`config.mk`:
```
export PLATFORM = asap7
export DESIGN_NAME = comm_arbiter
export DESIGN_NICKNAME = d
export VERILOG_FILES = /design/src/rtl/comm_arbiter.sv
export SDC_FILE = /design/constraint.sdc
export NUM_CORES = 1
export LEC_CHECK = 0
export BUFFER_PORTS_ARGS = -buffer_cell BUFx2_ASAP7_75t_R
export CAP_MARGIN = 20
export CORE_MARGIN = 1
export CORE_UTILIZATION = 50
export CORNER = BC
export CTS_BUF_LIST = BUFx8_ASAP7_75t_R
export DETAILED_ROUTE_END_ITERATION = 8
export PLACE_DENSITY = 0.77
export SYNTH_ARGS = -nofsm -noshare
export SYNTH_HDL_FRONTEND = slang
export SYNTH_SLANG_ARGS = --single-unit
```
`constraint.sdc`:
```
# times in ps, capacitances in fF
create_clock -name clk -period 681 [get_ports clk]
set_clock_uncertainty 20 [all_clocks]
set_input_delay 136.2 -clock clk [delete_from_list [all_inputs] [get_ports clk]]
set_output_delay 136.2 -clock clk [all_outputs]
set_load 10 [all_outputs]
```
`src/rtl/comm_arbiter.sv`:
```
// comm_arbiter: round-robin sharing of one UART command transmitter among
// NUM_REQ requesters. The winner's command is latched, a single send_cmd pulse
// starts the transmitter, and the requester is acked on the 0->1 edge of
// cmd_sent or by the watchdog if that edge never arrives.
//
// Handshakes (both sides are pulse/level, not valid/ready streams):
//   requester side  : req[i] is a level meaning "command pending" and req_cmd
//                     lane i must stay stable while it is high; ack[i] is a
//                     one-cycle pulse closing that transfer (completed or
//                     aborted, the latter flagged by timeout in the same cycle).
//                     req is only looked at while the arbiter is idle.
//   transmitter side: send_cmd is a one-cycle start pulse with cmd valid from
//                     grant until the next grant; completion is the rising
//                     edge of cmd_sent seen while waiting, never its level.
module comm_arbiter #(
    parameter int NUM_REQ        = 4,
    parameter int TIMEOUT_CYCLES = 100000,
    localparam int IDW           = (NUM_REQ > 1) ? $clog2(NUM_REQ) : 1,
    localparam int WDW           = $clog2(TIMEOUT_CYCLES)
) (
    input  logic                  clk,
    input  logic                  rst,
    input  logic [NUM_REQ-1:0]    req,
    input  logic [16*NUM_REQ-1:0] req_cmd,
    output logic [NUM_REQ-1:0]    ack,
    output logic                  timeout,
    output logic                  busy,
    output logic [IDW-1:0]        gnt_id,
    output logic [15:0]           cmd,
    output logic                  send_cmd,
    input  logic                  cmd_sent,
    output logic [1:0]            state_dbg
);

    typedef enum logic [1:0] {
        IDLE  = 2'd0,
        ISSUE = 2'd1,
        WAIT  = 2'd2,
        ACK   = 2'd3
    } state_t;

    localparam int            SW      = IDW + 1;
    localparam logic [WDW-1:0] WD_LAST = WDW'(TIMEOUT_CYCLES - 1);

    state_t               state, state_n;
    logic [IDW-1:0]       ptr, ptr_n;
    logic [IDW-1:0]       gnt_n;
    logic [15:0]          cmd_n;
    logic                 send_n;
    logic [NUM_REQ-1:0]   ack_n;
    logic                 to_n;
    logic [WDW-1:0]       wd, wd_n;
    logic                 cmd_sent_q;
    logic                 rise;
    logic                 found;
    logic [IDW-1:0]       win;
    logic [SW-1:0]        sum;
    logic [IDW-1:0]       cand;

    assign rise      = cmd_sent & ~cmd_sent_q;
    assign busy      = (state != IDLE);
    assign state_dbg = state;

    // Round-robin search: first pending requester starting at ptr, wrapping.
    always_comb begin
        found = 1'b0;
        win   = '0;
        sum   = '0;
        cand  = '0;
        for (int k = 0; k < NUM_REQ; k++) begin
            sum = {1'b0, ptr} + SW'(k);
            if (sum >= SW'(NUM_REQ)) begin
                sum = sum - SW'(NUM_REQ);
            end
            cand = sum[IDW-1:0];
            if (!found && req[cand]) begin
                found = 1'b1;
                win   = cand;
            end
        end
    end

    // Next-state and next registered-output values for the transfer FSM.
    always_comb begin
        state_n = state;
        ptr_n   = ptr;
        cmd_n   = cmd;
        gnt_n   = gnt_id;
        send_n  = 1'b0;
        ack_n   = '0;
        to_n    = 1'b0;
        wd_n    = wd;
        case (state)
            IDLE: begin
                if (found) begin
                    cmd_n   = req_cmd[16*int'(win) +: 16];
                    gnt_n   = win;
                    send_n  = 1'b1;
                    ptr_n   = (win == IDW'(NUM_REQ - 1)) ? '0 : win + 1'b1;
                    state_n = ISSUE;
                end
            end
            ISSUE: begin
                wd_n    = '0;
                state_n = WAIT;
            end
            WAIT: begin
                // A completion edge beats a simultaneous watchdog expiry.
                if (rise) begin
                    ack_n[gnt_id] = 1'b1;
                    state_n       = ACK;
                end else if (wd == WD_LAST) begin
                    ack_n[gnt_id] = 1'b1;
                    to_n          = 1'b1;
                    state_n       = ACK;
                end else if (wd != '1) begin
                    wd_n = wd + 1'b1;
                end
            end
            ACK: begin
                state_n = IDLE;
            end
            default: begin
                state_n = IDLE;
            end
        endcase
    end

    // State, pointer, watchdog and all registered outputs.
    always_ff @(posedge clk or posedge rst) begin
        if (rst) begin
            state      <= IDLE;
            ptr        <= '0;
            cmd        <= '0;
            gnt_id     <= '0;
            send_cmd   <= 1'b0;
            ack        <= '0;
            timeout    <= 1'b0;
            wd         <= '0;
            cmd_sent_q <= 1'b0;
        end else begin
            state      <= state_n;
            ptr        <= ptr_n;
            cmd        <= cmd_n;
            gnt_id     <= gnt_n;
            send_cmd   <= send_n;
            ack        <= ack_n;
            timeout    <= to_n;
            wd         <= wd_n;
            cmd_sent_q <= cmd_sent;
        end
    end

endmodule
```
---- After elaboration in Yosys (flattened, before gate mapping) ----
Index checks and enable logic that the tools add are counted.
word-level totals
  bits in registers ....................... 46
  latch bits .............................. 0
  bits in writable memories ............... 0
  ROM bits ................................ 0
  output and inout bits ................... 27
  memories kept ........................... 0
cells by class
  add/subtract/negate cells ............... 9
  multipliers ............................. 0
  div/mod/pow operators ................... 0
  $lt $le $gt $ge ......................... 10
  equality and inequality tests ........... 11
  shift operators ......................... 1
  muxes and demuxes ....................... 39
  bitwise logic cells ..................... 2
  reduce and logical (&&, ||, !) cells .... 13
operator list
  operator                 number
  $shiftx A64 B7 Y16       1
  $mux W17                 3
  $pmux W17 S2             1
  $mux W2                  12
  $add A17 B1 Y17 const B  1
  $eq A17 B17 Y1 const B   1
  $ne A17 B17 Y1 const B   1
  $lt A2 B3 Y1 const B     5
  $mux W1                  14
  $mux W4                  3
  $ge A3 B3 Y1 const B     3
  $bmux W1 S2              4
  $ne A2 B2 Y1 const B     4
  $pmux W2 S4              1
  $sub A2 B1 Y2 const B    4
  $add A2 B2 Y3 const B    2
  $eq A2 B2 Y1 const B     3
  $logic_and A1 B1 Y1      4
  $reduce_and A2 Y1        2
  $reduce_and A4 Y1        1
  $reduce_bool A2 Y1       2
  $add A2 B1 Y3 const B    1
  $ge A2 B3 Y1 const B     1
  $logic_not A1 Y1         3
  8 further kinds          8

---- Depth between registers and ports, before layout ----
Gate-level depths: netlist of the first run.
  depth after elaboration ................. 16
  depth in mapped cells ................... 10

---- Least setup slack after synthesis of the first run ----
Ideal clock, no wire load.
  path kind ............................... in2reg
  from .................................... input req[1]
  to ...................................... register cmd[0]
  library setup time ...................... 6.0 ps
  arrival ................................. 280.6 ps
  required time ........................... 655.0 ps
  setup slack ............................. 374.4 ps
  stages .................................. 7
  cell sequence ........................... INVx1 OA211x2 OAI22x1 NOR2x1 BUFx2 AND2x2 OR4x1
on the way
  word-level cells in the longest chain between the ends .. 13
  elaborated cells between the ends (all ways) .. 24
  classes of those cells .................. shift: 1; mux: 16; reduce/logical: 7
RTL lines
  element                                                         line  source
  start, declared                                                 23    input logic [NUM_REQ-1:0] req,
  $bmux W1 S2                                                     76    if (!found && req[cand]) begin
  $mux W1 (implied by the code)                                   76
  $mux W1                                                         76
  $logic_not A1 Y1                                                76
  $logic_and A1 B1 Y1                                             76
  $mux W1                                                         76
  $logic_not A1 Y1                                                76
  $logic_and A1 B1 Y1                                             76
  $mux W1                                                         76
  $logic_not A1 Y1                                                76
  $logic_and A1 B1 Y1                                             76
  $mux W2 / $mux W1 (equally long branches)                       76
  $shiftx A64 B7 Y16 / $reduce_and A2 Y1 (equally long branches)  --
  end signal, assigned                                            144   cmd <= cmd_n;
  end, declared                                                   29    output logic [15:0] cmd,
Several ways; a longest one is shown, not always the timed one. The select of a mux whose other input is x is not followed.
A chain may end at the register's enable or synchronous reset.

---- Worst setup path after layout of the first run ----
  from .................................... input req[2]
  to ...................................... register cmd[15]
The elaborated chain is that of the path after synthesis.

==> results of run 1 <==
## kinds of logic (layout without fill, tap and decap cells)
family,Yosys count,in the layout,share of synthesized area [%]
flops,46,46,38.8
compound gates,71,71,18.2
buf+inv,68,150,9.31
xor+xnor,1,1,0.357
simple gates,156,156,33.2
other cells,1,46,0.0973
## sequential cells by signal, summed over array words and instances (netlist names)
name        count
wd             17
ptr             2
cmd            16
state_dbg       2
cmd_sent_q      1
ack             4
gnt_id          2
timeout         1
send_cmd        1
## routing by layer
| metal | vias up | routed length, um | GRT usage [%] |
|---|---|---|---|
| M7 | - | 0 | 0 |
| M4 | 71 | 100 | 3.16 |
| M3 | 233 | 452 | 17.0 |
| M6 | 0 | 0 | 0 |
| M5 | 0 | 84 | 4.85 |
| M1 | 1406 | - | - |
| M2 | 1885 | 329 | 19.5 |
## final timing paths
kind | depth (start not counted) | from | endpoint
max in group asynchronous | 3 | rst | cmd[10]
min in group asynchronous | 3 | rst | cmd[3]
hold reg to reg | 1 | wd[16] | wd[16]
hold / removal | 1 | wd[16] | wd[16]
setup reg to reg | 5 | ptr[0] | cmd[15]
setup / recovery | 6 | req[2] | cmd[15]
## cells in the mapped netlist
cell type	count	area, sq um
AO22x1	20	2.62
BUFx4	1	0.102
OR3x1	11	0.962
NAND2x2	1	0.146
AND4x2	1	0.117
AND2x2	52	4.55
NOR2x1	7	0.612
AND4x1	34	3.47
BUFx6f	4	0.583
NOR3x2	1	0.292
TIEHIx1	1	0.0437
OR3x2	3	0.306
OA211x2	1	0.117
AO21x2	1	0.102
BUFx2	18	1.31
AND5x1	1	0.117
AO221x1	3	0.437
OAI21x1	13	1.52
AOI22x1	3	0.437
BUFx12f	1	0.262
OR4x1	20	2.04
OA21x2	9	0.919
NAND2x1	9	0.787
DFFASRHQNx1	46	17.4
INVx1	44	1.92
NAND3x1	1	0.160
AOI21x1	5	0.583
XOR2x2	1	0.160
AO21x1	15	1.31
OR2x2	5	0.437
OAI22x1	1	0.146
OR2x4	1	0.117
OR5x1	1	0.117
AND3x1	8	0.700
## critical path: cells and delay by family
kind / cells / cell delay, ps
buf+inv: 2 / 116
simple gates: 4 / 151
## through the flow
stage,setup slack (ps),util [%],area [sq um],instances,total power (uW)
floorplan,374,-,46.9,388,475
global placement,255,62.0,53.8,530,509
detailed placement,248,62.0,53.8,530,512
CTS,287,63.3,55.0,538,587
global route,270,63.3,55.0,538,605
finish,281,63.3,55.0,538,586
## layout make-up
type | count | area (sq um)
well taps | 68 | 1.98
inverters | 44 | 1.92
repair buffers | 98 | 7.16
fillers | 497 | 31.8
tie cells | 46 | 2.01
clock buffers | 6 | 1.05
multi-input cells | 228 | 23.3
clock inverters | 2 | 0.102
flip-flops and latches | 46 | 17.4
## where the power goes
group          total (uW)  internal, uW  switching, uW
sequential            149           126           22.6
combinational         362           132            230
clock                75.0          40.7           34.3
==> results.txt, run 1 <==
The largest individual stage delay along the critical path comes from the cell INVx1. The HPWL after detailed placement is 723 um. The CTS tree is built. The number of gates resized after CTS was 0. The overflow left after global routing is 0.

The count of maximum capacitance violations came out at 0. Routability-driven placement finished with a final weighted congestion of 0.549. The number of buffer cells added on primary ports came out at 97. The final-layout worst hold slack came out at 21.6 ps. The run finished with clean final reports. The most numerous cell type found on the critical path is OR4x1. The count of unique library cells instantiated by Yosys came out at 34.

The setup-violating endpoint count in the final report came out at 0. The gate count after technology mapping came out at about 340. Across the VDD grid, the largest voltage drop is around 3.4 mV. The top cell types in the final layout, fill and taps aside, are BUFx2, AND2x2, DFFASRHQNx1, TIEHIx1, INVx1. The longest clock path from root to sink contains 2 buffers.

The top-level port count came out at 98. The first TritonRoute pass finished after 4 iterations. The count of endpoints failing hold in the final timing report was 0. The count of nets after finishing is 540. The count of standard-cell rows is 34. The horizontal extent of the die came out at 11.5 um. The final count of pins violating max slew is 0. The total inserted antenna cells came out at 0. The worst setup path is of the input port to flop kind. The cell area after technology mapping came out at between 40 and 50 sq um.

Traced cell by cell, the critical path runs through BUFx2, OR4x1, NAND3x1, INVx1, AND4x1, OR4x1. The overall routing resource usage came out at 9.01%. The data required time of the critical path is 693 ps.

The first routing iteration left 89 violations. Clock-pin slew was measured on the worst setup and hold paths at between 10 and 15 ps. The clock period minus final worst setup slack came out at ~400 ps.

The leakage power figure came out at 0.0283 uW. The count of antenna-violating nets left after detailed routing came out at 0. The total area inside the core boundary comes to between 80 and 90 sq um. Timing would allow up to approximately 2.5 GHz. In this run, post-CTS hold repair placed 0 buffers. The worst hold path belongs to the class flop to flop.

The pin count of the biggest net entering global routing is between 40 and 50. The clock latency reported for the late side of the worst-skew pair is between 30 and 40 ps. The proportion of synthesized chip area in sequential cells is slightly below 40%. For the pin with the worst max-slew slack, the measured transition is 174 ps.

Setup repair after global routing left no endpoint under its margin. Measured against its own limit, the worst slew margin works out to around 46%. The initial standard-cell utilization of the core came out at 51.8%.

The total number of vias came out at approximately 3600. The depth of the CTS H-tree is 2. The die footprint came out at 132 sq um. The first global-routing pass estimated 1570 um of wire.

The via count of the first global-routing pass came out at approximately 3400. The detailed-route wire length came out at 967 um. Measured along the y axis, the die boundary spans approximately 11 um. The commonest non-fill, non-tap cell in the layout is BUFx2.

The delay of the slowest cell on the worst path came out at 101 ps. Dividing the detail-routed wire length by the instance count gives roughly 1.8 um. The clock net in this run drives a total of 46 sinks.

In this run the post-CTS setup repair buffer count came out at 0. The slack of the worst reg-to-reg path came out at approximately 350 ps. The critical path data arrival time came out at just over 400 ps. The area growth from synthesis to layout is 22.3%.

The clock tree root driver cell is BUFx8. The critical-path maximum fanout is 34. In the routed design, unresolved DRC markers number 0.

The kind of start point of the critical path is an input port. The number of warnings issued by yosys is 1. In the final layout, the share of cells above drive strength 1 is around two fifths. Dividing the final minimum period by the clock period gives between 50% and 60%. The average instance area after synthesis is approximately 0.13 sq um. The power per unit of standard cell area came out at about 11000 mW/mm^2. The synthesized design contains 46 register bits. The setup total negative slack is 0 ps. The average via count per standard cell is about 6.7. The endpoint class of the critical path is a flop. The clock buffer count from CTS is 5.
Power figures use the tool's default switching activity.
==> run 2, diff against run 1 <==
clock period = 380 ps   (was 681 ps; I/O delays follow)
==> run 2 against run 1 <==
Against the previous run:
- largest power group unchanged
- critical path depth unchanged
- critical path type is now flop to flop
- largest cell class unchanged
- sequential power up 79%
- final cell count up 0.93%
- design area up 0.64%
==> results.txt, run 2 (synthesized netlist as in run 1, its figures left out) <==
The run finished with clean final reports. The clock group share of total power came out at between 10% and 20%. The final RePlAce weighted congestion came out at ~0.56. The die footprint is approximately 130 sq um.

The post-route non-filler standard cell count is 543. The floorplan step set the die width to 11.5 um. The leakage power figure is approximately 0.029 uW. Counting tap cells, the placed design contains a total of between 500 and 600 instances.

The worst setup path is launched from a flop. The post-route cell area came out at between 50 and 60 sq um. The number of flip-flops under the largest register name is 17. Along the worst path, the maximum fanout reaches 32.

The largest individual stage delay along the critical path comes from the cell AO221x1. TritonCTS built the clock tree. Leaving out fill and tap cells, the most frequent cells in the layout are BUFx2, AND2x2, DFFASRHQNx1, TIEHIx1, INVx1.

The largest registers in the layout are wd x17, cmd x16, ack x4. The initial standard-cell utilization of the core is between 50% and 60%. Traced cell by cell, the critical path runs through INVx1, AO21x1, AO221x1, BUFx3, AND4x1, OR4x1.

The routed length on M3 is ~460 um. The via count of the first global-routing pass came out at approximately 3500. In this run the number of H-tree levels came out at 2. The count of maximum capacitance violations came out at 0. By startpoint and endpoint, the worst setup path is classified as flop to flop.

The data required time of the critical path is just under 400 ps. The relative contribution of sequential cells to total power is 25.3%. The clock tree root driver cell is BUFx8. The final count of pins violating max slew came to 0. The worst relative slew slack came out at between 50% and 60%. The count of nets after finishing is 545. The synthesis-to-layout area growth is 23.0%. The detailed-router iteration count before antenna repair is 4.

In this design, the stage delay of the slowest critical-path cell is 75 ps. The number of clock sinks seen by CTS came out at between 40 and 50. Global routing used slightly below 9% of the available tracks across all layers. Clock-pin slew was measured on the worst setup and hold paths at roughly 13 ps. The area of the core is around 87 sq um.

For this block, the initial DRC count from the detailed router was 132. The number of buffer cells added on primary ports is 97. The maximum clock insertion buffer count is 2. In this run the register-to-register setup slack is 96 ps. The total number of vias is about 3700.

The total placed instance area came out at roughly 54 sq um. The peak ir drop on the vdd network came out at 6.55 mV. The clock latency reported for the late side of the worst-skew pair is 38 ps. Setup repair after global routing left no endpoint under its margin. For the finished layout, the period the worst path requires is approximately 280 ps. The utilization of the core after routing came out at a little under two thirds. The worst register-to-register path ends at cmd[1]. Among cell families on the critical path, the largest total delay comes from compound AO/OA/AOI/OAI gates. The library cell used most frequently in the layout, excluding fill and tap cells, is BUFx2. The switching component of the power came out at approximately 520 uW.

In this run the critical register-to-register path is launched from ptr[1]. The post-route DRC violation count is 0. Per report_power, the combinational group accounts for 62.7% of the total.

The critical path data arrival time came out at ~290 ps. The highest clock rate came out at 3.52 GHz. The die is 11.5 um tall. The count of standard-cell rows came out at 34. The transition time at the pin with the least slew margin is around 150 ps. The detail route stage leaves a number of antenna-violating nets equal to 0. The average via count per standard cell is 6.72.

After global routing the overflow that remains totals 0. Of the cells placed in the final design, the portion with a size suffix greater than 1 is approximately 39%. The first global-routing pass estimated around 1600 um of wire. The setup total negative slack came out at 0 ps.

The critical path depth in cells came out at 6. The internal power component came out at between 500 and 600 uW. The number of hold buffers added after CTS was 0. The power per unit of standard cell area came out at ~19000 mW/mm^2. The estimated wirelength of the detail-placed design came out at slightly above 700 um. The share of the clock period used by the worst path is 74.8%.

The repair_antennas step left the layout with diodes totalling 0. The count of endpoints failing hold in the final timing report was 0. The worst setup path is captured at a flop. Setup violations remaining at the end of the flow were counted as 0. Entering global routing, the biggest net connects 47 pins. The clock buffer count from CTS came out at 5. The top-level port count came out at between 90 and 100. The worst hold path belongs to the class input port to flop.

The total of cells resized after clock tree synthesis came out at 0. The routed length on M4 came out at about 100 um. Counting cells, the worst reg-to-reg path comes to 6. The count of buffering cells on the critical path with inverters included came out at 2. The detailed-route wire length is about 970 um. Summing internal, switching and leakage power gives approximately 1100 uW. The filler cells instantiated in the layout total between 500 and 600.

The number of post-CTS setup repair buffers came out at 0. The critical path ends at cmd[1]. The routed wire length per instance is roughly 1.8 um. The register with the most flip-flops is wd. The start point of the critical path is ptr[1]. The M2 routed wirelength after detailed routing is roughly 330 um. The fraction of power spent switching nets is between 40 and 50%.
run 2: cell count changes in the layout (fill, tap and decap cells not counted), sizes merged:
cell / delta
INV: +1
BUF: +4
run 2: layout make-up:
| type | instances | area [sq um] | share of cell area (%) |
|---|---|---|---|
| Clock buffer | 5 | 0.875 | 1.58 |
| Clock inverter | 3 | 0.190 | 0.343 |
| Inverter | 44 | 1.92 | 3.48 |
| Multi-Input combinational cell | 228 | 23.3 | 42.1 |
| Sequential cell | 46 | 17.4 | 31.5 |
| Tap cell | 68 | 1.98 | 3.59 |
| Tie cell | 46 | 2.01 | 3.64 |
| Timing Repair Buffer | 103 | 7.60 | 13.7 |
run 2: per-stage QoR:
step	setup slack, ps	hold WS, ps
4_1_cts	101	19.4
3_3_place_gp	78.9	22.0
6_report	95.9	20.1
2_1_floorplan	134	19.5
5_1_grt	90.5	19.4
3_5_place_dp	76.6	22.2
run 2: how the worst min path moves through the flow:
stage,from,endpoint,slack [ps],depth (start not counted)
floorplan,wd[16],wd[16],20,1
CTS,cmd_sent,cmd_sent_q,19,1
finish,cmd_sent,cmd_sent_q,20,1
global route,cmd_sent,cmd_sent_q,19,1
global placement,wd[16],wd[16],22,1
detailed placement,wd[16],wd[16],22,1
run 2: power by group through the flow:
stage / logic [uW] / clock network (uW) / registers [uW]
finish: 660 / 126 / 267
detailed placement: 660 / 0 / 271
floorplan: 589 / 0 / 263
CTS: 661 / 127 / 267
global route: 685 / 131 / 270
global placement: 654 / 0 / 270
run 2: metal layers:
layer / track usage, % / share of wire [%] / vias to the layer above
M1: - / - / 1416
M7: 0 / 0 / -
M6: 0 / 0 / 0
M4: 3.37 / 10 / 61
M5: 4.26 / 7.5 / 0
M2: 19.6 / 34 / 1921
M3: 16.9 / 48 / 252
==> run 3, diff against run 2 <==
PLACE_DENSITY = 0.8   (was 0.77)
clock period = 235 ps   (was 380 ps; I/O delays follow)
==> run 3 against run 2 <==
Against the previous run:
- via count is 5.7% higher
- wire length is 4.2% higher
- die area stayed put
- first-iteration DRC count is 42% lower
- setup slack worse by 93 ps
- non-clock buffer count is 46 higher
- fmax is 22% higher
- worst hold slack worse by 20 ps
- critical path depth is 2 higher
- register-to-register slack worse by 93 ps
- largest cell class unchanged
==> results.txt, run 3 (synthesized netlist as in run 1, its figures left out) <==
The overall routing resource usage is a little under a tenth. The maximum clock insertion buffer count came out at 2. The horizontal extent of the die came out at 11.5 um.

The number of cells traversed by the worst register-to-register path is 8. The final count of pins violating max slew came out at 0. The detailed-router iteration count before antenna repair is 4. The count of maximum capacitance violations came out at 0. The kind of cell with the highest combined delay along the critical path is simple AND/OR/NAND/NOR gates. The slack of the worst reg-to-reg path is 3 ps.

The number of flip-flops under the largest register name came out at 17. The clock buffer count from CTS came out at 5. The peak ir drop on the vdd network is 10.4 mV. On the critical path, the stage with the largest delay is an instance of DFFASRHQNx1.

The die boundary height is 11.5 um. The synthesis-to-layout area growth came out at 32.9%. After detailed routing, the number of vias per cell comes to between 6 and 7. The core region is ~87 sq um. The clock period minus final worst setup slack is roughly 230 ps. The leakage power figure is 0.0342 uW. The critical path depth in cells came out at 8. The critical path goes through BUFx3, OR4x1, NOR2x1, AND4x2, BUFx3, AO21x1, AND2x4, AND3x1.

TritonCTS built the clock tree. The number of antenna diodes in the final layout is 0. The die covers roughly 130 sq um. The largest single stage delay on the critical path is ~44 ps.

In this run the worst hold path is classified as input port to asynchronous set/reset pin. The via count of the first global-routing pass is about 3700. In the layout the commonest cells are BUFx2, AND2x2, DFFASRHQNx1, TIEHIx1, BUFx3. For this block, the initial DRC count from the detailed router was between 70 and 80. The final RePlAce weighted congestion is a little under 0.6. The data required time of the critical path came out at 239 ps. The count of buffering cells on the critical path with inverters included came out at 2.

Entering global routing, the biggest net connects 44 pins. Row generation in the floorplan step produced 34 rows. The estimated wirelength of the detail-placed design came out at between 700 and 800 um. The count of antenna-violating nets left after detailed routing came out at 0. Dividing the final minimum period by the clock period gives approximately 99%. The clock slew at the register clock pins of the worst setup and hold paths is about 14 ps. The kind of start point of the critical path is a flop. The depth of the CTS H-tree is 2. The power after layout came out at roughly 1800 uW. The worst relative slew slack is between 60 and 70%. The number of clock sinks seen by CTS came out at 46. The first-pass GRT wire length is about 1600 um. The clock tree root driver cell is BUFx8.

The count of nets after finishing is roughly 590. The filler cell count is 464. The number of buffer cells added on primary ports is 97.

Leaving out fill and tap cells, the most frequent cell in the layout is BUFx2. Setup repair after global routing could not meet its margin everywhere. Ranked by flip-flop count, first place goes to wd. The share of final-layout standard cells stronger than drive strength 1 came out at ~45%.

The overflow left after global routing is 0. The critical path data arrival time is around 240 ps. The flow ran to the end, and the final reports show no timing, DRC or antenna violations. In the final layout, the registers with the most flip-flops are wd x17, cmd x16, ack x4. The total number of vias came out at 3858. The routed wire length per instance came out at approximately 1.7 um. The post-route DRC violation count is 0. In this run the worst path has a maximum fanout of 4. The count of endpoints failing hold in the final timing report is 0.

Setup violations remaining at the end of the flow were counted as 0. For this configuration, the core starts out at a cell density of between 50% and 60%. The transition time at the pin with the least slew margin is 100 ps.

In this design, the critical path's most frequently occurring cell is BUFx3. STA classifies the critical path endpoint as a flop. The clock latency reported for the late side of the worst-skew pair came out at around 38 ps. The highest clock rate came out at between 4 and 5 GHz. For this design the top-level I/O count stands at 98.

The type of the worst setup path is flop to flop. The detailed-route wire length is between 1000 and 1500 um. In this run the power density over the cells is just over 30000 mW/mm^2. Once layout is complete, the utilization of the core stands at ~69%.
run 3: changes by cell type in the layout (fill, tap and decap cells not counted):
| cell | change |
|---|---|
| BUFx6f | +4 |
| AND2x4 | +1 |
| INVx3 | -1 |
| INVx1 | -1 |
| INVx5 | +1 |
| INVx4 | +1 |
| AND2x2 | -1 |
| BUFx3 | +40 |
| OR3x1 | +1 |
| BUFx2 | +2 |
run 3: path summary, 6_finish.rpt:
path | from | endpoint
max in group asynchronous | rst | cmd[8]
hold / removal | rst | cmd[5]
setup reg to reg | wd[3] | ack[3]
setup / recovery | wd[3] | ack[3]
hold reg to reg | gnt_id[1] | ack[0]
min in group clk | cmd_sent | cmd_sent_q
run 3: worst register-to-register path, stage delays in order (launching register included):
cell and delay [ps]:
DFFASRHQNx1 44, BUFx3 17, OR4x1 30, NOR2x1 13
AND4x2 28, BUFx3 16, AO21x1 15, AND2x4 17
AND3x1 18
run 3: repair_timing:
action                                  CTS  global route
endpoints found under the setup margin    0            16
hold endpoints to repair                  4             0
setup buffers                             0             3
hold buffers                              2             0
gates resized for setup                   0             1
run 3: layout make-up:
cell class	instances	area (sq um)	area share, %
Clock buffer	5	0.875	1.46
Clock inverter	3	0.248	0.415
Inverter	44	1.94	3.25
Multi-Input combinational cell	229	23.4	39.2
Sequential cell	46	17.4	29.2
Tap cell	68	1.98	3.32
Tie cell	46	2.01	3.37
Timing Repair Buffer	149	11.8	19.8
run 3: routing by layer:
metal | up-vias | part of all wire, % | track usage [%] | routed length, um
M1 | 1512 | - | - | -
M2 | 2019 | 34 | 19.3 | 340
M3 | 253 | 48 | 18.7 | 483
M4 | 74 | 10 | 3.25 | 103
M5 | 0 | 7.8 | 4.85 | 78
M6 | 0 | 0 | 0 | 0
M7 | - | 0 | 0 | 0
run 3: report_power, final:
| part | internal (uW) | switching (uW) | leakage (uW) | total (uW) |
|---|---|---|---|---|
| Clock | 104 | 106 | 0.000940 | 210 |
| Combinational | 484 | 717 | 0.0283 | 1200 |
| Sequential | 366 | 45.1 | 0.00498 | 411 |
| Total | 954 | 868 | 0.0342 | 1820 |
run 3: metrics by stage:
stage                     setup WS [ps]  hold slack, ps  setup TNS (ps)  area [sq um]  instances
after floorplan                   -7.07            17.0           -31.6          46.9        388
after global placement             6.43            23.2               0          58.1        576
after detailed placement           2.58            24.1               0          58.1        576
after CTS                         0.176           0.222               0          59.3        586
after global routing              -1.95            1.42           -4.96          59.7        590
final                              2.83           0.312               0          59.7        590
